The PDK used here is IHP SG13G2 with a modified .lib file: the timing, capacitance and power values were changed, while the .lef, .gds and wire RC files are unchanged. All results below are for the modified .lib, and differ from what the original PDK gives.

**config.mk**
```make
export PLATFORM = ihp-sg13g2
export DESIGN_NAME = riscv_v_rf_wb_arbiter
export DESIGN_NICKNAME = d
export VERILOG_FILES = /design/src/rtl/riscv_v_rf_wb_arbiter.sv
export SDC_FILE = /design/constraint.sdc
export NUM_CORES = 1
export LEC_CHECK = 0
export BUFFER_PORTS_ARGS = -buffer_cell sg13g2_buf_4
export CAP_MARGIN = 10
export CORE_AREA = 20 20 222 225
export CTS_BUF_LIST = sg13g2_buf_8
export DETAILED_ROUTE_END_ITERATION = 7
export DIE_AREA = 0 0 242 245
export LIB_FILES = /design/modified/sg13g2_stdcell_typ_1p20V_25C.lib
export PLACE_DENSITY = 0.81
export SLEW_MARGIN = 5
export SYNTH_ARGS = -nofsm -noshare
export SYNTH_HDL_FRONTEND = slang
export SYNTH_SLANG_ARGS = --single-unit
```
**constraint.sdc**
```tcl
create_clock -name clk -period 1 [get_ports clk]
set_input_delay 0.1 -clock clk [delete_from_list [all_inputs] [get_ports clk]]
set_output_delay 0.1 -clock clk [all_outputs]
set_load 0.005 [all_outputs]
```
**src/rtl/riscv_v_rf_wb_arbiter.sv**
```systemverilog
// Writeback arbiter and busy scoreboard for the vector RF's single byte-enabled write port.
// Define RISCV_V_WB_ARB_RR_EN for round-robin arbitration; otherwise the load/store unit has fixed priority.
module riscv_v_rf_wb_arbiter #(
  parameter int NUM_REGS   = 32,
  parameter int ADDR_WIDTH = 5,
  parameter int DATA_WIDTH = 128,
  parameter int NUM_BYTES  = DATA_WIDTH / 8
) (
  input  logic                  clk,
  input  logic                  rst,
  input  logic                  req0_valid,
  output logic                  req0_ready,
  input  logic [ADDR_WIDTH-1:0] req0_addr,
  input  logic [DATA_WIDTH-1:0] req0_data,
  input  logic [NUM_BYTES-1:0]  req0_be,
  input  logic                  req1_valid,
  output logic                  req1_ready,
  input  logic [ADDR_WIDTH-1:0] req1_addr,
  input  logic [DATA_WIDTH-1:0] req1_data,
  input  logic [NUM_BYTES-1:0]  req1_be,
  input  logic                  rsv_valid,
  input  logic [ADDR_WIDTH-1:0] rsv_addr,
  output logic                  rsv_ready,
  output logic [ADDR_WIDTH-1:0] rf_wr_addr,
  output logic [DATA_WIDTH-1:0] rf_wr_data,
  output logic [NUM_BYTES-1:0]  rf_wr_en,
  output logic [NUM_REGS-1:0]   busy
);

  // Handshake: a transfer happens in any cycle where valid && ready; ready is
  // combinational, never high without its valid, and at most one ready is high.
  logic                  gnt0, gnt1, xfer;
  logic [ADDR_WIDTH-1:0] wb_addr;
  logic [DATA_WIDTH-1:0] wb_data;
  logic [NUM_BYTES-1:0]  wb_be;
  logic [NUM_REGS-1:0]   busy_clr, busy_n;

`ifdef RISCV_V_WB_ARB_RR_EN
  logic lg;  // last-granted requester; the other one wins a conflict

  always_comb begin
    gnt0 = req0_valid && (!req1_valid || lg);
    gnt1 = req1_valid && (!req0_valid || !lg);
  end

  always_ff @(posedge clk) begin
    if (rst) lg <= 1'b1;
    else if (xfer) lg <= gnt1;
  end
`else
  always_comb begin
    gnt1 = req1_valid;
    gnt0 = req0_valid && !req1_valid;
  end
`endif

  assign req0_ready = gnt0;
  assign req1_ready = gnt1;
  assign xfer       = gnt0 || gnt1;

  always_comb begin
    wb_addr = gnt1 ? req1_addr : req0_addr;
    wb_data = gnt1 ? req1_data : req0_data;
    wb_be   = gnt1 ? req1_be   : req0_be;
  end

  // Clear is applied before the reservation check so a register retiring this
  // cycle can be re-reserved immediately; the set then wins over the clear.
  always_comb begin
    busy_clr  = busy;
    rsv_ready = 1'b0;
    busy_n    = '0;
    for (int i = 0; i < NUM_REGS; i++) begin
      if (xfer && (wb_addr == ADDR_WIDTH'(i))) busy_clr[i] = 1'b0;
    end
    busy_n = busy_clr;
    for (int i = 0; i < NUM_REGS; i++) begin
      if (rsv_addr == ADDR_WIDTH'(i)) begin
        rsv_ready = !busy_clr[i];
        if (rsv_valid && !busy_clr[i]) busy_n[i] = 1'b1;
      end
    end
  end

  always_ff @(posedge clk) begin
    if (rst) begin
      rf_wr_addr <= '0;
      rf_wr_data <= '0;
      rf_wr_en   <= '0;
      busy       <= '0;
    end else begin
      rf_wr_en <= xfer ? wb_be : '0;
      if (xfer) begin
        rf_wr_addr <= wb_addr;
        rf_wr_data <= wb_data;
      end
      busy <= busy_n;
    end
  end

endmodule

```
**ihp-sg13g2_excerpts/config.mk**
```make
# From ihp-sg13g2/config.mk (excerpt)
# A value set with ?= is a default, which the design's own settings replace.
export DONT_USE_CELLS += \
sg13g2_lgcp_1 \
sg13g2_sighold \
sg13g2_slgcp_1 \
sg13g2_dfrbp_2
export MIN_ROUTING_LAYER    ?= Metal2
export MAX_ROUTING_LAYER    ?= Metal5
```
**ihp-sg13g2_excerpts/tech.lef**
```lef
# From ihp-sg13g2/lef/sg13g2_tech.lef (excerpt)
LAYER Metal2
  TYPE ROUTING ;
  DIRECTION VERTICAL ;
  PITCH 0.48 ;
  WIDTH 0.20 ;
END Metal2
LAYER Metal3
  TYPE ROUTING ;
  DIRECTION HORIZONTAL ;
  PITCH 0.42 ;
  WIDTH 0.20 ;
END Metal3
LAYER Metal4
  TYPE ROUTING ;
  DIRECTION VERTICAL ;
  PITCH 0.48 ;
  WIDTH 0.20 ;
END Metal4
LAYER Metal5
  TYPE ROUTING ;
  DIRECTION HORIZONTAL ;
  PITCH 0.42 ;
  WIDTH 0.20 ;
END Metal5
# From ihp-sg13g2/lef/sg13g2_stdcell.lef (excerpt)
SITE CoreSite
  CLASS CORE ;
  SIZE 0.48 BY 3.78 ;
END CoreSite
```
**ihp-sg13g2_excerpts/setRC.tcl**
```tcl
# From ihp-sg13g2/setRC.tcl (excerpt)
# kohm/um and pF/um, for estimates until the routed wires are extracted.
set_layer_rc -layer Metal2 -resistance 2.53519E-03 -capacitance 1.69121E-04
set_layer_rc -layer Metal3 -resistance 1.54329E-03 -capacitance 1.82832E-04
set_layer_rc -layer Metal4 -resistance 6.31424E-04 -capacitance 1.66454E-04
set_layer_rc -layer Metal5 -resistance 6.84051E-04 -capacitance 8.57431E-05
set_wire_rc -signal -resistance 2.07259E-03 -capacitance 1.73072E-04
set_wire_rc -clock -resistance 2.48603E-03 -capacitance 1.44812E-04
```
**ihp-sg13g2_excerpts/modified/cells.lib**
```liberty
/* Modified .lib (not the original IHP SG13G2 values) */
/* An excerpt, not the whole library; the values are the modified ones that the flow read. It holds,
   for a selection of cell families, the type with the most total area after synthesis of run 1. It
   also covers part of the worst setup path after synthesis of run 1. Delay tables are given for
   some arcs of that path, cut to the rows and columns near its slews and loads. Where several
   tables fit an arc's edges, the slowest sets its delay; tables that set no delay on this path are
   left out. The other tables are samples, cut to their first index points. Everything else is left
   out. */
/* /design/modified/sg13g2_stdcell_typ_1p20V_25C.lib (modified) */
library (sg13g2_stdcell_typ_1p20V_25C) {
  delay_model : table_lookup;
  capacitive_load_unit (1,pf);
  leakage_power_unit : "1pW";
  time_unit : "1ns";
  voltage_unit : "1V";
  input_threshold_pct_fall : 50;
  input_threshold_pct_rise : 50;
  nom_voltage : 1.2;
  output_threshold_pct_fall : 50;
  output_threshold_pct_rise : 50;
  slew_lower_threshold_pct_fall : 20;
  slew_lower_threshold_pct_rise : 20;
  slew_upper_threshold_pct_fall : 80;
  slew_upper_threshold_pct_rise : 80;
  power_lut_template (POWER_7x7ds1) {
    variable_1 : input_transition_time;
    variable_2 : total_output_net_capacitance;
  }
  lu_table_template (TIMING_DELAY_7x7ds1) {
    variable_1 : input_net_transition;
    variable_2 : total_output_net_capacitance;
  }
  power_lut_template (passive_POWER_7x1ds1) {
    variable_1 : input_transition_time;
  }
  cell (sg13g2_a21oi_1) {
    area : 9.072;
    cell_leakage_power : 207.203;
    pin (Y) {
      direction : "output";
      function : "!((A1*A2)+B1)";
      internal_power () {
        related_pin : "B1";
        rise_power (POWER_7x7ds1) {
          index_1 ("0.0186, 0.0966");
          index_2 ("0.001, 0.0234");
          values ( \
            "0.0030426, 0.00364966", \
            "0.00296195, 0.00331201" \
          );
        }
      }
    }
    pin (A1) {
      direction : "input";
      capacitance : 0.00316462;
      rise_capacitance : 0.00313522;
      fall_capacitance : 0.00319402;
    }
    pin (A2) {
      direction : "input";
      capacitance : 0.00320196;
      rise_capacitance : 0.00325061;
      fall_capacitance : 0.00315332;
    }
    pin (B1) {
      direction : "input";
      capacitance : 0.0030222;
      rise_capacitance : 0.00309624;
      fall_capacitance : 0.00294818;
    }
  }
  cell (sg13g2_a221oi_1) {
    area : 14.5152;
    pin (Y) {
      direction : "output";
      function : "!((A1*A2)+(B1*B2)+C1)";
      timing () {
        related_pin : "B2";
        timing_sense : negative_unate;
        timing_type : combinational;
        when : "(A1 * !A2 * B1 * !C1)";
        cell_rise (TIMING_DELAY_7x7ds1) {
          index_1 ("0.0186, 0.0966");
          index_2 ("0.001, 0.0234");
          values ( \
            "0.0890889, 0.254727", \
            "0.113102, 0.2802" \
          );
        }
      }
    }
    pin (A1) {
      direction : "input";
      capacitance : 0.00311488;
      rise_capacitance : 0.00308831;
      fall_capacitance : 0.00314144;
    }
    pin (A2) {
      direction : "input";
      capacitance : 0.00315259;
      rise_capacitance : 0.0032033;
      fall_capacitance : 0.0031019;
    }
    pin (B1) {
      direction : "input";
      capacitance : 0.00307076;
      rise_capacitance : 0.00306202;
      fall_capacitance : 0.00307949;
    }
    pin (B2) {
      direction : "input";
      capacitance : 0.00317162;
      rise_capacitance : 0.00323951;
      fall_capacitance : 0.00310374;
    }
    pin (C1) {
      direction : "input";
      capacitance : 0.0029987;
      rise_capacitance : 0.00308004;
      fall_capacitance : 0.00291735;
    }
  }
  cell (sg13g2_and2_1) {
    area : 9.072;
    cell_leakage_power : 183.021;
    pin (X) {
      direction : "output";
      function : "(A*B)";
      timing () {
        related_pin : "A";
        timing_sense : positive_unate;
        timing_type : combinational;
        cell_fall (TIMING_DELAY_7x7ds1) {
          index_1 ("0.0186, 0.0966");
          index_2 ("0.001, 0.0234, 0.039");
          values ( \
            "0.0569443, 0.113421, 0.148694", \
            "0.0908369, 0.148721, 0.184137" \
          );
        }
      }
    }
    pin (A) {
      direction : "input";
      capacitance : 0.00256799;
      rise_capacitance : 0.00256981;
      fall_capacitance : 0.00256615;
    }
    pin (B) {
      direction : "input";
      capacitance : 0.00256148;
      rise_capacitance : 0.00261539;
      fall_capacitance : 0.00250757;
    }
  }
  cell (sg13g2_buf_2) {
    area : 9.072;
    cell_leakage_power : 464.755;
    pin (X) {
      direction : "output";
      function : "A";
    }
    pin (A) {
      direction : "input";
      capacitance : 0.00264545;
      rise_capacitance : 0.00268963;
      fall_capacitance : 0.00260128;
    }
  }
  cell (sg13g2_buf_8) {
    area : 23.5872;
    pin (X) {
      direction : "output";
      function : "A";
      timing () {
        related_pin : "A";
        timing_sense : positive_unate;
        timing_type : combinational;
        cell_fall (TIMING_DELAY_7x7ds1) {
          index_1 ("0.0186, 0.0966, 0.174");
          index_2 ("0.001, 0.1872");
          values ( \
            "0.0794314, 0.162016", \
            "0.126249, 0.210358", \
            "0.157421, 0.244256" \
          );
        }
      }
    }
    pin (A) {
      direction : "input";
      capacitance : 0.00865144;
      rise_capacitance : 0.00879594;
      fall_capacitance : 0.00850695;
    }
  }
  cell (sg13g2_dfrbpq_1) {
    area : 48.9888;
    cell_leakage_power : 678.986;
    pin (Q) {
      direction : "output";
      function : "IQ";
      timing () {
        related_pin : "CLK";
        timing_sense : non_unate;
        timing_type : rising_edge;
        cell_rise (TIMING_DELAY_7x7ds1) {
          index_1 ("0.0186, 0.0966, 0.174");
          index_2 ("0.001, 0.0234, 0.039");
          values ( \
            "0.176633, 0.250358, 0.299305", \
            "0.219088, 0.293463, 0.342541", \
            "0.248094, 0.322332, 0.371398" \
          );
        }
      }
    }
    pin (CLK) {
      direction : "input";
      capacitance : 0.0026035;
      rise_capacitance : 0.00279119;
      fall_capacitance : 0.00238453;
      internal_power () {
        rise_power (passive_POWER_7x1ds1) {
          index_1 ("0.0186, 0.0966");
          values ( \
            "0.0102735, 0.00991427" \
          );
        }
      }
    }
    pin (D) {
      direction : "input";
      capacitance : 0.00133444;
      rise_capacitance : 0.00132496;
      fall_capacitance : 0.00134394;
    }
    pin (RESET_B) {
      direction : "input";
      capacitance : 0.00478146;
      rise_capacitance : 0.00479079;
      fall_capacitance : 0.00477368;
    }
    ff (IQ,IQN) {
      clear : "RESET_B'";
      clocked_on : "CLK";
      next_state : "D";
    }
  }
  cell (sg13g2_inv_1) {
    area : 5.4432;
    cell_leakage_power : 142.387;
    pin (Y) {
      direction : "output";
      function : "!(A)";
      timing () {
        related_pin : "A";
        timing_sense : negative_unate;
        timing_type : combinational;
        cell_rise (TIMING_DELAY_7x7ds1) {
          index_1 ("0.0186, 0.0966, 0.174");
          index_2 ("0.001, 0.0234, 0.039");
          values ( \
            "0.0250889, 0.103574, 0.156327", \
            "0.0485967, 0.155402, 0.210257", \
            "0.0603403, 0.196457, 0.257709" \
          );
        }
      }
    }
    pin (A) {
      direction : "input";
      capacitance : 0.00278143;
      rise_capacitance : 0.00283162;
      fall_capacitance : 0.00273124;
    }
  }
  cell (sg13g2_mux2_1) {
    area : 18.144;
    cell_leakage_power : 608.457;
    pin (X) {
      direction : "output";
      function : "(!S*A0)+(S*A1)";
      timing () {
        related_pin : "A0";
        timing_sense : positive_unate;
        timing_type : combinational;
        cell_rise (TIMING_DELAY_7x7ds1) {
          index_1 ("0.0186, 0.0966, 0.174");
          index_2 ("0.001, 0.0234");
          values ( \
            "0.0629876, 0.119291", \
            "0.0913016, 0.14787", \
            "0.110569, 0.16785" \
          );
        }
      }
    }
    pin (A0) {
      direction : "input";
      capacitance : 0.00264152;
      rise_capacitance : 0.00268186;
      fall_capacitance : 0.00260118;
    }
    pin (A1) {
      direction : "input";
      capacitance : 0.00274038;
      rise_capacitance : 0.00278056;
      fall_capacitance : 0.0027002;
    }
    pin (S) {
      direction : "input";
      capacitance : 0.00479779;
      rise_capacitance : 0.00484176;
      fall_capacitance : 0.00475383;
    }
  }
  cell (sg13g2_nand2b_1) {
    area : 9.072;
    cell_leakage_power : 299.68;
    pin (Y) {
      direction : "output";
      function : "!(!A_N*B)";
      internal_power () {
        related_pin : "B";
        rise_power (POWER_7x7ds1) {
          index_1 ("0.0186, 0.0966");
          index_2 ("0.001, 0.0234");
          values ( \
            "0.001813, 0.00194888", \
            "0.00168462, 0.00183182" \
          );
        }
      }
    }
    pin (A_N) {
      direction : "input";
      capacitance : 0.00255609;
      rise_capacitance : 0.00259019;
      fall_capacitance : 0.00252198;
    }
    pin (B) {
      direction : "input";
      capacitance : 0.00344892;
      rise_capacitance : 0.00358383;
      fall_capacitance : 0.00331403;
    }
  }
  cell (sg13g2_nand4_1) {
    area : 10.8864;
    pin (Y) {
      direction : "output";
      function : "!(A*B*C*D)";
      timing () {
        related_pin : "A";
        timing_sense : negative_unate;
        timing_type : combinational;
        cell_fall (TIMING_DELAY_7x7ds1) {
          index_1 ("0.0186, 0.0966, 0.174");
          index_2 ("0.001, 0.0234");
          values ( \
            "0.0428566, 0.177157", \
            "0.0624629, 0.202126", \
            "0.0762773, 0.227059" \
          );
        }
      }
    }
    pin (A) {
      direction : "input";
      capacitance : 0.00327297;
      rise_capacitance : 0.00330882;
      fall_capacitance : 0.00323712;
    }
    pin (B) {
      direction : "input";
      capacitance : 0.00343179;
      rise_capacitance : 0.00354196;
      fall_capacitance : 0.00332161;
    }
    pin (C) {
      direction : "input";
      capacitance : 0.00345314;
      rise_capacitance : 0.0035778;
      fall_capacitance : 0.00332848;
    }
    pin (D) {
      direction : "input";
      capacitance : 0.00341925;
      rise_capacitance : 0.00355825;
      fall_capacitance : 0.00328026;
    }
  }
  cell (sg13g2_nor2_1) {
    area : 7.2576;
    cell_leakage_power : 111.947;
    pin (Y) {
      direction : "output";
      function : "!(A+B)";
      timing () {
        related_pin : "A";
        timing_sense : negative_unate;
        timing_type : combinational;
        cell_rise (TIMING_DELAY_7x7ds1) {
          index_1 ("0.0186, 0.0966, 0.174");
          index_2 ("0.001, 0.0234");
          values ( \
            "0.0478206, 0.197125", \
            "0.0747961, 0.232606", \
            "0.0894535, 0.263563" \
          );
        }
      }
    }
    pin (A) {
      direction : "input";
      capacitance : 0.00285824;
      rise_capacitance : 0.00283145;
      fall_capacitance : 0.00288503;
    }
    pin (B) {
      direction : "input";
      capacitance : 0.00274392;
      rise_capacitance : 0.0028132;
      fall_capacitance : 0.00267462;
    }
  }
  cell (sg13g2_o21ai_1) {
    area : 9.072;
    cell_leakage_power : 227.952;
    pin (Y) {
      direction : "output";
      function : "!((A1+A2)*B1)";
      timing () {
        related_pin : "A2";
        timing_sense : negative_unate;
        timing_type : combinational;
        cell_fall (TIMING_DELAY_7x7ds1) {
          index_1 ("0.0186, 0.0966, 0.174");
          index_2 ("0.001, 0.0234");
          values ( \
            "0.0310647, 0.105602", \
            "0.0494268, 0.133305", \
            "0.0594643, 0.156145" \
          );
        }
      }
    }
    pin (A1) {
      direction : "input";
      capacitance : 0.00370871;
      rise_capacitance : 0.0038106;
      fall_capacitance : 0.00360681;
    }
    pin (A2) {
      direction : "input";
      capacitance : 0.00367466;
      rise_capacitance : 0.00388029;
      fall_capacitance : 0.00346903;
    }
    pin (B1) {
      direction : "input";
      capacitance : 0.00353059;
      rise_capacitance : 0.00362958;
      fall_capacitance : 0.0034316;
    }
  }
  cell (sg13g2_or2_1) {
    area : 9.072;
    cell_leakage_power : 224.045;
    pin (X) {
      direction : "output";
      function : "(A+B)";
    }
    pin (A) {
      direction : "input";
      capacitance : 0.00320937;
      rise_capacitance : 0.00319709;
      fall_capacitance : 0.00322165;
    }
    pin (B) {
      direction : "input";
      capacitance : 0.00298626;
      rise_capacitance : 0.00305365;
      fall_capacitance : 0.00291885;
    }
  }
  cell (sg13g2_or4_1) {
    area : 14.5152;
    pin (X) {
      direction : "output";
      function : "(A+B+C+D)";
      timing () {
        related_pin : "A";
        timing_sense : positive_unate;
        timing_type : combinational;
        cell_fall (TIMING_DELAY_7x7ds1) {
          index_1 ("0.0186, 0.0966");
          index_2 ("0.001, 0.0234");
          values ( \
            "0.152786, 0.224099", \
            "0.174258, 0.245554" \
          );
        }
      }
    }
    pin (A) {
      direction : "input";
      capacitance : 0.00336421;
      rise_capacitance : 0.00338133;
      fall_capacitance : 0.00334708;
    }
    pin (B) {
      direction : "input";
      capacitance : 0.0032463;
      rise_capacitance : 0.00329193;
      fall_capacitance : 0.00320068;
    }
    pin (C) {
      direction : "input";
      capacitance : 0.00320371;
      rise_capacitance : 0.00326998;
      fall_capacitance : 0.00313745;
    }
    pin (D) {
      direction : "input";
      capacitance : 0.00309698;
      rise_capacitance : 0.00323254;
      fall_capacitance : 0.00296141;
    }
  }
  cell (sg13g2_tiehi) {
    area : 7.2576;
    cell_leakage_power : 92.3251;
    pin (L_HI) {
      direction : "output";
      function : "1";
    }
  }
}
```
The following results are with the modified .lib, not the original.
# ---- The excerpt's cells in the synthesized netlist of run 1
# cell_type count total_area_um2
set synth_cells_by_type {}
lappend synth_cells_by_type {dfrbpq_1 181 8867.0}
lappend synth_cells_by_type {a21oi_1 312 2830.5}
lappend synth_cells_by_type {nand2b_1 142 1288.2}
lappend synth_cells_by_type {nor2_1 164 1190.2}
lappend synth_cells_by_type {o21ai_1 51 462.7}
lappend synth_cells_by_type {buf_2 42 381.0}
lappend synth_cells_by_type {buf_8 14 330.2}
lappend synth_cells_by_type {nand4_1 11 119.8}
lappend synth_cells_by_type {inv_1 16 87.1}
lappend synth_cells_by_type {a221oi_1 5 72.6}
lappend synth_cells_by_type {and2_1 6 54.4}
lappend synth_cells_by_type {mux2_1 2 36.3}
lappend synth_cells_by_type {or2_1 3 27.2}
lappend synth_cells_by_type {or4_1 1 14.5}
lappend synth_cells_by_type {tiehi 1 7.3}
lappend synth_cells_by_type {{other types (19)} 311 2664.8}
lappend synth_cells_by_type {{all cells} 1262 18433.7}

# ---- Slew, load and delay along the worst setup path after synthesis of run 1
# Ideal clock, no wire load.
dict set report synth_path_start {
  kind {input port to output port}
  port_arrival_ns 0.1000
}
# cell_type pins edges input_transition_ns output_load_pF cell_delay_ns
set synth_arcs {}
lappend synth_arcs {buf_8 A->X fall->fall 0.0000 0.0178 0.0757}
lappend synth_arcs {nand2b_1 B->Y fall->rise 0.0273 0.0039 0.0282}
lappend synth_arcs {o21ai_1 A2->Y rise->fall 0.0239 0.0036 0.0410}
lappend synth_arcs {buf_4 A->X fall->fall 0.0332 0.0398 0.1215}
lappend synth_arcs {and2_1 A->X fall->fall 0.0566 0.0064 0.0871}
lappend synth_arcs {a221oi_1 B2->Y fall->rise 0.0320 0.0033 0.1105}
lappend synth_arcs {or3_1 B->X rise->rise 0.0928 0.0033 0.0868}
lappend synth_arcs {nand4_1 A->Y rise->fall 0.0225 0.0034 0.0579}
lappend synth_arcs {or4_1 A->X fall->fall 0.0594 0.0050 0.1767}
dict set report synth_path_end {
  arrival_time_ns 0.8854
  required_time_ns 0.9000
  setup_slack_ns 0.0146
}

The following results are with the modified .lib, not the original.
==> results of run 1 <==
-- synth_stat cells --
library cell / instances
nand4_1: 11
a22oi_1: 15
and3_1: 1
or4_1: 1
nor3_1: 12
tiehi: 1
nand3_1: 7
a221oi_1: 5
mux2_1: 2
inv_1: 16
or2_1: 3
nor2b_2: 2
nand2_1: 166
a21oi_1: 312
nand2b_1: 142
buf_2: 42
or2_2: 1
buf_4: 6
dfrbpq_1: 181
nor3_2: 3
or3_1: 2
a21o_1: 3
buf_16: 1
nor2b_1: 20
buf_1: 48
nand2b_2: 3
nand2_2: 8
and2_1: 6
nor2_1: 164
nor2_2: 7
o21ai_1: 51
nand3b_1: 4
nor4_2: 2
buf_8: 14
-- logic make-up (layout without fill, tap and decap cells) --
family | count (synthesis) | in the layout | share of synthesized area (%)
other cells | 1 | 181 | 0.0394
flops | 181 | 181 | 48.1
compound gates | 386 | 386 | 19.3
buf+inv | 127 | 1146 | 6.94
mux | 2 | 2 | 0.197
simple gates | 565 | 565 | 25.4
-- sequential cells by signal (all words and copies together), names as in the netlist --
register,flops
rf_wr_addr,5
rf_wr_data,128
rf_wr_en,16
busy,32
-- where the power goes --
part / total, mW / switching (mW) / internal (mW)
clock network: 7.65 / 2.37 / 5.28
logic: 4.66 / 1.62 / 3.03
registers: 9.67 / 0.181 / 9.49
total: 22.0 / 4.17 / 17.8
-- tightest hold or removal path: stages --
cell     delay, ns
buf_4         0.08
nor2b_2       0.07
buf_1         0.10
nor3_1        0.04
-- worst paths after layout --
kind                                   to                          from  slack [ns]
max                             rsv_ready           busy[11]$_SDFF_PP0_       -0.50
min            rf_wr_addr[3]$_SDFFE_PP0P_                  req1_addr[3]        0.03
max reg2reg  rf_wr_data[117]$_SDFFE_PP0P_  rf_wr_data[117]$_SDFFE_PP0P_        0.18
min reg2reg            busy[0]$_SDFF_PP0_            busy[0]$_SDFF_PP0_        0.35
-- per-layer routing --
layer	vias up	share of wire, %
Metal4	62	15
Metal3	1382	36
Metal1	6550	-
Metal2	7320	49
Metal5	-	0.29
-- area by class of cell --
cell class,count,share of cell area [%]
Multi-Input combinational cell,953,23.9
Sequential cell,181,25.6
Tie cell,181,3.79
Clock buffer,49,3.34
Inverter,16,0.251
Clock inverter,11,0.173
Timing Repair Buffer,1070,42.9
-- what timing repair did --
item	in CTS	in global routing
hold endpoints to repair	147	0
endpoints found under the setup margin	12	51
setup buffers	1	15
resized for setup	24	57
hold buffers	290	0
pin swaps	5	1
-- stage by stage --
stage | utilization (%) | total power [mW]
after floorplan | - | 10.9
after global placement | 69.8 | 12.9
after detailed placement | 69.9 | 13.0
after CTS | 84.9 | 21.5
after global routing | 85.8 | 22.5
final | 85.8 | 22.0
==> results.txt, run 1 <==
* Status: complete, but fails checks
- The checks that failed: max-fanout violations, negative setup slack.
- The final critical path takes up 150% of the cycle.
- Mapped Cells: 1262
- Setup repair after global routing could not meet its margin everywhere.
- Across all layers, the routed design uses 15.3k vias.
- Root buffer selected by CTS: buf_8
* Placed Area: 0.0282 mm^2
* N_taps: 0
* Warnings, synthesis: 1
* Wire length of the first global-routing pass: 122 mm
- Max capacitance violation total: 0
* Initial antenna violation count: 0
- Multi-input combinational cell area: 0.00829 mm^2
- The initial utilization of the core area, before any placement, comes to 45.6%.
- Summed over all instances, the cell type with the most area after synthesis is dfrbpq_1.
* Post-synth top area share: 48.1%
- Slew HR: 85.4%
- In the detailed route, the total length drawn on Metal3 is 31.3 mm.
- Total Die Area: 0.0593 mm^2
- After synthesis, flip-flops and latches occupy 48.1% of the total area.
- The post-route netlist has 27.2% of its cells at a drive strength greater than 1.
- At the pin with the least slew margin, the transition time is 0.365 ns.
* Die H: 245 um
- Leak: 1640 nW
- Relative to the synthesized area, the layout overhead comes to 88.0%.
- Worst min-delay path class: input port to flop
- After detailed placement, the design holds a cell count of 2097.
- DR pass1 iterations: 4
- CTS saw 181 sinks.
* Slowest Stage Delay on Critical Path: 0.21 ns
- Once routing completed, OpenROAD measured the worst setup slack at -0.503 ns.
- CTS built an H-tree with a depth of 5.
- CTS tree: done
- Routed vias/inst: 6.22
* Metal3 capacity usage during global routing: 22.9%
- Maximum fanout along the worst path: 2
- Final number of setup-violating endpoints: 1
- Flip-flop and latch area: 0.00889 mm^2
- Minimum hold slack: 0.0253 ns
- Global-route Metal4 utilization: 5.47%
- After detailed routing, the wire length on Metal2 is 43.3 mm.
- The core region is 0.0404 mm^2.
- The number of max-fanout violations in the final report came to 1.
* Pwr Density: 634 mW/mm^2
- Global routing consumed, over all layers together, 18.6% of the routing resources.
* Boundary Pins: 492
- Number of cells on the worst hold path: 4
* Cell with the biggest individual delay on the critical path: dfrbpq_1
- The worst setup path is launched from a flop.
- The longest clock path from root to sink contains 3 buffers.
- Post-route ant nets: 0
- The number of hold violations in the final report came to 0.
* Critical path depth: 7
- The routed design has 87.8 mm of wire.
* CP Class: flop to primary output
- Critical path endpoint category: primary output
- Summed over all layers, the global routing overflow is 0.
- Data on the critical path arrives at its endpoint at 1.40 ns.
- Most frequent cells in the layout: buf_4 (479), a21oi_1 (312), dlygate4sd3_1 (290), buf_1 (198), tiehi (181)
- Top area cells in the synthesized netlist: dfrbpq_1 (48%), a21oi_1 (15%), nand2b_1 (7.0%)
- Maximum number of pins on one net before global-route repair: 17
- Global placement routability congestion: 0.631
- Global routing's busiest layer: Metal2
- In this run, synthesis produced a sequential element count of 181.
- Minimum setup slack after placement: -0.427 ns
- Reg clk slew, reported paths: 0.04 ns
- Vias in the first global route: 14.2k
* Cell Rows: 53
* Number of antenna repair diodes: 0
- Routed wire per std cell: 35.7 um
- The clock reaches the later pin of the worst-skew pair after 0.40 ns.
* Cell breakdown of the critical path: inv_1 -> a221oi_1 -> nor3_2 -> o21ai_1 -> nand4_1 -> or4_1 -> buf_4
- TritonCTS created 49 clock buffers.
- Quantity of I/O buffers inserted on ports: 491
- Length in cells of the worst reg-to-reg path: 4
- Post-synthesis average cell area: 14.6 um^2
- Post-detail-place hpwl: 52.5 mm
* Fmax: 665 MHz
* Final instance count without filler cells: 2461
- The clock arrives with 0 ns of skew.
- DR WL Metal4: 12.9 mm
- STA puts the critical path data required time at 0.90 ns.
- Summing all non-filler instances in the final layout gives an area of 0.0347 mm^2.
- Number of different library cells in the post-synthesis netlist: 34
- For this block, the initial DRC count from the detailed router was 1595.
- Sum of negative setup slack: -0.503 ns
- Delay-heaviest family, CP: simple AND/OR/NAND/NOR gates
- For this run, global-route usage on Metal2 was measured as 49.3%.
* Worst path bufs/invs: 2
- The routed design could run at a clock period as short as 1.50 ns.
- Number of design rule violations left after detail routing: 0
- Most common cell after layout, fill and taps aside: buf_4
* Summed instance area of the synthesized netlist: 0.0184 mm^2
- The filler cells instantiated in the layout total 1228.
* X dimension of the die: 242 um
- Nets@finish: 2760
- The worst-case IR drop observed on VDD is 25.6 mV.
* Total count of max-transition violations in the final report: 0
Power figures use the tool's default switching activity.
==> run 2: changes to the inputs <==
--- a/config.mk
+++ b/config.mk
@@ -7,12 +7,12 @@
 export LEC_CHECK = 0
 export BUFFER_PORTS_ARGS = -buffer_cell sg13g2_buf_4
 export CAP_MARGIN = 10
-export CORE_AREA = 20 20 222 225
+export CORE_AREA = 20 20 215 218
 export CTS_BUF_LIST = sg13g2_buf_8
 export DETAILED_ROUTE_END_ITERATION = 7
-export DIE_AREA = 0 0 242 245
+export DIE_AREA = 0 0 235 238
 export LIB_FILES = /design/modified/sg13g2_stdcell_typ_1p20V_25C.lib
-export PLACE_DENSITY = 0.81
+export PLACE_DENSITY = 0.83
 export SLEW_MARGIN = 5
 export SYNTH_ARGS = -nofsm -noshare
 export SYNTH_HDL_FRONTEND = slang
==> constraint.sdc (replaced) <==
create_clock -name clk -period 1.6 [get_ports clk]
set_input_delay 0.16 -clock clk [delete_from_list [all_inputs] [get_ports clk]]
set_output_delay 0.16 -clock clk [all_outputs]
set_load 0.005 [all_outputs]
The following results are with the modified .lib, not the original.
==> run 2 against run 1 <==
  * The flow still finishes with violations (max-fanout violations, negative setup slack)
  * Clock skew unchanged
  * Combinational power shrank 39%
  * Sequential power decreased by 37%
  * Sequential cell count stayed put
  * Global-route usage rose by 0.15 points
  * Critical path type is now input port to flop
  * Total power decreased by 37%
==> results.txt, run 2 (synthesis results as in run 1) <==
* Post-detail-place hpwl: 52.5 mm
- Initial antenna violation count: 0
* Delay-heaviest family, CP: buffers and inverters
* Clk Latency, worst-skew pair: 0.40 ns
* Layout cell share with drive strength beyond 1: 27.2%
- Summed over all failing endpoints, the final setup total negative slack is -0.0629 ns.
- Final critical-path share of the clock period: 102%
- Wires add up to 86.8 mm.
* Wire length of the first global-routing pass: 116 mm
- IR analysis of the VDD net gives a maximum drop of 10.8 mV.
- TritonCTS sink count: 181
- Registers take 0.00887 mm^2.
* Net switching power of the design: 2.66 mW
* Minimum setup slack after placement: -0.00778 ns
- Entering global routing, the biggest net connects 17 pins.
* Vias in the first global route: 13.5k
- The die is 235 um wide.
- The internal portion of the total power is 11.1 mW.
* Fraction of power consumed by the clock network: 35.4%
- The area growth from synthesis to layout is 77.2%.
- Worst min-delay path class: input port to flop
- Setup repair after global routing could not meet its margin everywhere.
- Nets@finish: 2612
- Worst setup slack after layout: -0.0334 ns
- For this floorplan the total number of well-tap instances is 0.
* Area of all placed cells without fillers: 0.0327 mm^2
* Number of design rule violations left after detail routing: 0
- Cell Rows: 51
- Total count of max-transition violations in the final report: 0
- Starting density of the core: 49.2%
- Global routing's busiest layer: Metal2
- Leak: 1450 nW
- Violation count after the first detailed-route iteration: 1454
- Number of clock buffers inserted by TritonCTS: 49
- The repair_antennas step left the layout with diodes totalling 0.
* Global-route usage over all layers: 18.7%
- Via total after detailed routing: 15.0k
* Total Die Area: 0.0559 mm^2
- Pwr Density: 421 mW/mm^2
- The worst setup path is launched from an input port.
* Core Area: 0.0375 mm^2
* Final critical-path required period: 1.63 ns
* Max capacitance violation total: 0
* Metal3 capacity usage during global routing: 23.7%
* Max reg flops: 128
* Biggest register: rf_wr_data
- Derived from the worst setup path, the maximum achievable clock frequency is 612 MHz.
* Number of max-fanout violations in the final report: 1
- Traced cell by cell, the critical path runs through buf_4 -> buf_8 -> buf_2 -> buf_1 -> buf_2 -> nand2_1 -> a21oi_1 -> a21oi_1 -> dlygate4sd3_1 -> nor2_1.
- The count of nets left with antenna violations once routing finished came out at 0.
* Slew HR: 85.7%
- The critical path contains buffers and inverters numbering 6 combined.
- The tree is rooted in a buf_8.
- For the pin with the worst max-slew slack, the measured transition is 0.358 ns.
* Cell with the biggest individual delay on the critical path: dlygate4sd3_1
* Final number of setup-violating endpoints: 4
- Multi-input combinational cell area: 0.00829 mm^2
- Routed wire per std cell: 37.5 um
- Global-route Metal4 utilization: 4.11%
- The largest single stage delay on the critical path is 0.51 ns.
* Sequential cell fraction of total power: 44.0%
* Global placement routability congestion: 0.634
- The first TritonRoute pass finished after 5 iterations.
- CP Class: input port to flop
- Placed Area: 0.0270 mm^2
- The library cell used most frequently in the layout, excluding fill and tap cells, is buf_4.
* Combinational cell fraction of total power: 20.6%
- Largest registers: rf_wr_data (128), busy (32), rf_wr_en (16)
- 492 I/O pins were placed.
* Htree depth: 5
- Global Route Metal2 Usage: 50.3%
- In this run the vertical extent of the chip is 238 um.
* Arrival time at the worst endpoint: 1.88 ns
- Maximum clock insertion buffer count: 3
- STA classifies the critical path endpoint as a flop.
- Quantity of I/O buffers inserted on ports: 491
- Worst Clk Skew: 0 ns
* CTS tree: done
* Final-layout fill cell count: 1067
- Final hold viol count: 0
- Along the worst path, the maximum fanout reaches 8.
* Failing checks: max-fanout violations, negative setup slack
* Switching portion of total power: 19.4%
* Status: complete, but fails checks
* Most frequent cells in the layout: buf_4 (503), a21oi_1 (312), dlygate4sd3_1 (261), tiehi (181), dfrbpq_1 (179)
* Reg clk slew, reported paths: 0.04 ns
- Using the TritonRoute via totals, the vias-per-cell ratio works out to 6.49.
* Overall overflow remaining after global route: 0
- Data on the critical path is required at its endpoint by 1.84 ns.
## run 2: changes by cell type in the layout (fill, tap and decap cells not counted), sizes merged
cell,before,now
buf,829,710
dlygate4sd3,290,261
## run 2: layer usage
layer	wire, um	part of all wire (%)
Metal5	226	0.26
Metal4	13200	15
Metal3	31200	36
Metal2	42200	49
## run 2: power groups by stage
stage          logic (mW)  registers [mW]  clock network (mW)
2_1_floorplan       0.738            6.06                   0
3_3_place_gp         1.85            6.08                   0
3_5_place_dp         1.89            6.08                   0
4_1_cts              2.59            6.02                4.70
5_1_grt              2.94            6.06                5.00
6_report             2.83            6.05                4.86
## run 2: worst paths after layout
kind,slack (ns),to,depth (start not counted),from
setup reg to reg,0.27,rf_wr_data[52]$_SDFFE_PP0P_,5,rf_wr_data[52]$_SDFFE_PP0P_
setup / recovery,-0.03,rf_wr_data[57]$_SDFFE_PP0P_,10,req0_valid
hold / removal,0.01,rf_wr_en[8]$_SDFF_PP0_,4,req0_be[8]
hold reg to reg,0.34,busy[28]$_SDFF_PP0_,2,busy[28]$_SDFF_PP0_
## run 2: area by class of cell
type	count	share of cell area (%)
clock inverter	11	0.183
inverter	16	0.267
sequential	181	27.1
tie	181	4.02
multi-input combinational	953	25.4
clock buffer	49	3.54
timing repair buffer	922	39.5
## run 2: timing repair
item                                    4_1_cts  5_1_grt
endpoints found under the hold margin       148        3
hold buffers                                258        3
setup buffers                                 1        1
gates resized for setup                       3       55
endpoints found under the setup margin        1       74
pin swaps                                     4        1
## run 2: worst reg2reg max path, delay by kind of cell, from the launching register on
family	cells	stage delay [ns]
buffers and inverters	1	0.51
DFF	1	0.28
AOI/OAI and AO/OA	2	0.20
and+or+nand+nor	2	0.19
## run 2: per-stage QoR
step | power [mW] | std cells | hold WS (ns) | utilization [%]
2_1_floorplan | 6.80 | 1442 | 0.280 | -
3_3_place_gp | 7.93 | 1988 | 0.325 | 72.1
3_5_place_dp | 7.97 | 1990 | 0.330 | 72.1
5_1_grt | 14.0 | 2313 | -0.00814 | 87.2
6_report | 13.7 | 2313 | 0.0105 | 87.2
4_1_cts | 13.3 | 2309 | 0.00000216 | 86.7
==> run 3: changes to the inputs <==
--- a/config.mk
+++ b/config.mk
@@ -5,14 +5,15 @@
 export SDC_FILE = /design/constraint.sdc
 export NUM_CORES = 1
 export LEC_CHECK = 0
+export ABC_AREA = 1
 export BUFFER_PORTS_ARGS = -buffer_cell sg13g2_buf_4
 export CAP_MARGIN = 10
-export CORE_AREA = 20 20 215 218
+export CORE_AREA = 20 20 203 206
 export CTS_BUF_LIST = sg13g2_buf_8
 export DETAILED_ROUTE_END_ITERATION = 7
-export DIE_AREA = 0 0 235 238
+export DIE_AREA = 0 0 223 226
 export LIB_FILES = /design/modified/sg13g2_stdcell_typ_1p20V_25C.lib
-export PLACE_DENSITY = 0.83
+export PLACE_DENSITY = 0.86
 export SLEW_MARGIN = 5
 export SYNTH_ARGS = -nofsm -noshare
 export SYNTH_HDL_FRONTEND = slang
The following results are with the modified .lib, not the original.
==> run 3 against run 2 <==
  * The run still ends with max-fanout violations, negative setup slack unresolved
  * Die area shrank 9.9%
  * Clock skew did not move
  * Register-to-register slack got worse by 0.13 ns
  * First-iteration DRC count increased by 20%
  * Non-clock buffer count down 19
  * Sequential cell count unchanged
  * Total power is essentially flat
  * Fmax is 3.6% lower
  * Largest cell class unchanged
==> results.txt, run 3 <==
- Status: complete, but fails checks
- The checks that failed: max-fanout violations, negative setup slack.
- Power Internal: 11.0 mW
* Cell with the biggest individual delay on the critical path: dlygate4sd3_1
- Of the post-synthesis cell area, the dominant cell type holds 54.8%.
* Mapped Cells: 988
- The number of hold violations in the final report was 0.
- The number of placed instances, taps included, is 1710.
* Post-synthesis average cell area: 16.4 um^2
- Wire length of the first global-routing pass: 114 mm
- After global routing the overflow that remains totals 0.
- Clock tree synthesis selected as its root buffer the cell buf_8.
- DR pass1 iterations: 5
- Walking the worst path, the cells encountered are buf_8 -> buf_2 -> nor2_2 -> buf_8 -> buf_2 -> buf_1 -> nand2_1 -> a21oi_1 -> dlygate4sd3_1.
* Total count of max-transition violations in the final report: 0
- The worst setup path is launched from an input port.
- CP Class: input port to flop
- Worst endpoint required time: 1.87 ns
- Fmax: 590 MHz
- Delay-heaviest family, CP: buffers and inverters
- In the final layout, the registers with the most flip-flops are rf_wr_data (128), busy (32), rf_wr_en (16).
* Count leader, synth: nand2_1
- Sequential elements use 54.8% of the synthesized area.
- Once detailed placement completed, the half-perimeter wirelength came to 47.8 mm.
- Most common cell after layout, fill and taps aside: buf_4
- Predominant post-synthesis flop cell: dfrbpq_1
* Pwr Density: 447 mW/mm^2
- Finished Core Util: 93.1%
- Die H: 226 um
* Reg2reg setup slack: 0.14 ns
- Number of antenna repair diodes: 0
- Launch point of the worst path: req1_valid
* Sequential cell fraction of total power: 44.1%
- After layout, the worst path uses 106% of the clock period.
* Routed vias/inst: 6.84
* Clk Latency, worst-skew pair: 0.40 ns
* Minimum setup slack after placement: 0.0511 ns
- Switching portion of total power: 19.8%
* Number of design rule violations left after detail routing: 0
- The final layout contains routed wiring with a total length of 90.3 mm.
* X dimension of the die: 223 um
- The worst setup path is captured at a flop.
* Worst min-delay path startpoint: req1_addr[3]
* Starting density of the core: 48.9%
- Number of clock buffers inserted by TritonCTS: 49
- The floorplan step defined a die boundary enclosing 0.0504 mm^2.
- The cell area that synthesis handed to floorplanning was 0.0162 mm^2.
- CTS saw 181 sinks.
* Arrival time at the worst endpoint: 1.96 ns
- For the final database, setup skew stands at 0 ns.
- Number of cells on the worst hold path: 4
* Number of max-fanout violations in the final report: 1
- The total area inside the core boundary comes to 0.0331 mm^2.
* Violation count after the first detailed-route iteration: 1749
* Warnings, synthesis: 1
- Sum of negative setup slack: -0.332 ns
- Top metal layer carrying routed signals: Metal5
- The routed design uses 17.1 mm of Metal4 wire.
- Transition time at the pin with the least slew margin: 0.338 ns
* Maximum number of pins on one net before global-route repair: 17
* Maximum fanout along the worst path: 8
* Worst setup slack after layout: -0.0937 ns
- Boundary Pins: 492
* Wire length on Metal2: 38.7 mm
- Fraction of power consumed by the clock network: 35.9%
- No sink is reached through more buffers than the 3 on the longest clock path.
* Htree depth: 5
- On the final layout, the worst hold slack is 0.0137 ns.
* Reg clk slew, reported paths: 0.04 ns
- Slowest Stage Delay on Critical Path: 0.53 ns
- Dominant cell type by area after synthesis: dfrbpq_1
* Leading cell types by count after synthesis: nand2_1 (206), dfrbpq_1 (181), a21oi_1 (125), a22oi_1 (73), nor2_1 (69)
- Via total after detailed routing: 14.0k
- Max-cap violations in this run came to 0.
* Total power consumption of the routed design: 13.8 mW
- For this design the total switching power over the nets is 2.72 mW.
* Final number of setup-violating endpoints: 11
* Final instance count without filler cells: 2053
* Quantity of I/O buffers inserted on ports: 491
- Number of different library cells in the post-synthesis netlist: 22
- Worst path bufs/invs: 6
* Final critical-path required period: 1.69 ns
- Critical R2R Capture: rf_wr_data[109]$_SDFFE_PP0P_
* Slew HR: 86.5%
* Cell Rows: 48
- Leaving out fill and tap cells, the most frequent cells in the layout are buf_4 (496), dlygate4sd3_1 (273), nand2_1 (203), dfrbpq_1 (181), tiehi (181).
* Metal3 WL post-DR: 33.3 mm
* Leak: 1210 nW
* Crit Reg-Reg Startpoint: rf_wr_data[109]$_SDFFE_PP0P_
- The layout has 680 filler cells.
- Global-route usage over all layers: 21.0%
- The worst-case IR drop observed on VDD is 9.36 mV.
- The register with the most flip-flops in the layout has 128 of them.
* Biggest register: rf_wr_data
- Worst min-delay path class: input port to flop
* Area of all placed cells without fillers: 0.0308 mm^2
- Seq cells post-synth: 181
* Top area cells in the synthesized netlist: dfrbpq_1 (55%), nand2_1 (9.2%), a21oi_1 (7.0%)
- From synthesis to final layout, the design area changed by 90.3%.
- Layout cell share with drive strength beyond 1: 30.1%
- Global placement routability congestion: 0.583
- Dividing the detail-routed wire length by the instance count gives 44.0 um.
* Initial antenna violation count: 0
* CTS tree: done
- Post-route ant nets: 0
- Combinational logic burns 20.0% of the power.
- N_taps: 0
* Vias in the first global route: 12.5k
* Placed Area: 0.0249 mm^2
- Worst-case hold path end point: rf_wr_addr[3]$_SDFFE_PP0P_
- Length in cells of the worst reg-to-reg path: 4
- Nets@finish: 2352
-- run 3: changes by cell type after synthesis, moves of 40 or more --
cell,previous run,this run
a221oi_1,5,55
nand2_1,166,206
nand2b_1,142,46
nand3_1,7,50
o21ai_1,51,5
a21oi_1,312,125
a22oi_1,15,73
nor2_1,164,69
-- run 3: per-layer routing --
metal	track usage, %	up-vias
Metal2	53.0	6715
Metal5	0.133	-
Metal4	5.87	115
Metal1	-	5526
Metal3	27.9	1690
-- run 3: kinds of logic (layout without fill, tap and decap cells) --
kind of cell    Yosys count  in the layout  share of synthesized area, %
compound gates          259            259                          17.2
buf+inv                  91            976                          5.26
flops                   181            181                          54.8
other cells               1            181                        0.0448
simple gates            456            456                          22.7
-- run 3: power by group through the flow --
stage               logic, mW  clock network [mW]  registers (mW)
global route             2.82                5.06            6.07
detailed placement       1.75                   0            6.08
global placement         1.72                   0            6.08
floorplan               0.575                   0            6.07
finish                   2.75                4.94            6.07
CTS                      2.44                4.64            6.03
-- run 3: cell type report --
| class | count | area (um^2) | share of cell area [%] |
|---|---|---|---|
| flip-flops and latches | 181 | 8870 | 28.8 |
| tie cells | 181 | 1310 | 4.27 |
| clock inverters | 11 | 59.9 | 0.194 |
| multi-input cells | 715 | 6490 | 21.1 |
| repair buffers | 903 | 12800 | 41.6 |
| clock buffers | 49 | 1160 | 3.75 |
| inverters | 13 | 88.9 | 0.289 |
-- run 3: worst max path at each step --
stage                                  endpoint  slack (ns)  depth (start not counted)
floorplan                             rsv_ready        0.53                         14
global placement    rf_wr_data[74]$_SDFFE_PP0P_        0.09                          7
detailed placement  rf_wr_data[34]$_SDFFE_PP0P_        0.05                          7
CTS                 rf_wr_data[80]$_SDFFE_PP0P_        0.03                          8
global route        rf_wr_data[16]$_SDFFE_PP0P_       -0.04                          9
finish              rf_wr_data[16]$_SDFFE_PP0P_       -0.09                          9
-- run 3: worst reg2reg max path, stage by stage, from the launching register on --
cell and delay [ns]:
dfrbpq_1 0.25, nor2b_1 0.20, a221oi_1 0.09, dlygate4sd3_1 0.54, nor2_1 0.18
-- run 3: what timing repair did --
item	CTS	global route
endpoints found under the setup margin	0	96
hold endpoints to repair	142	3
resized for setup	0	45
hold buffers	271	3
setup buffers	0	10
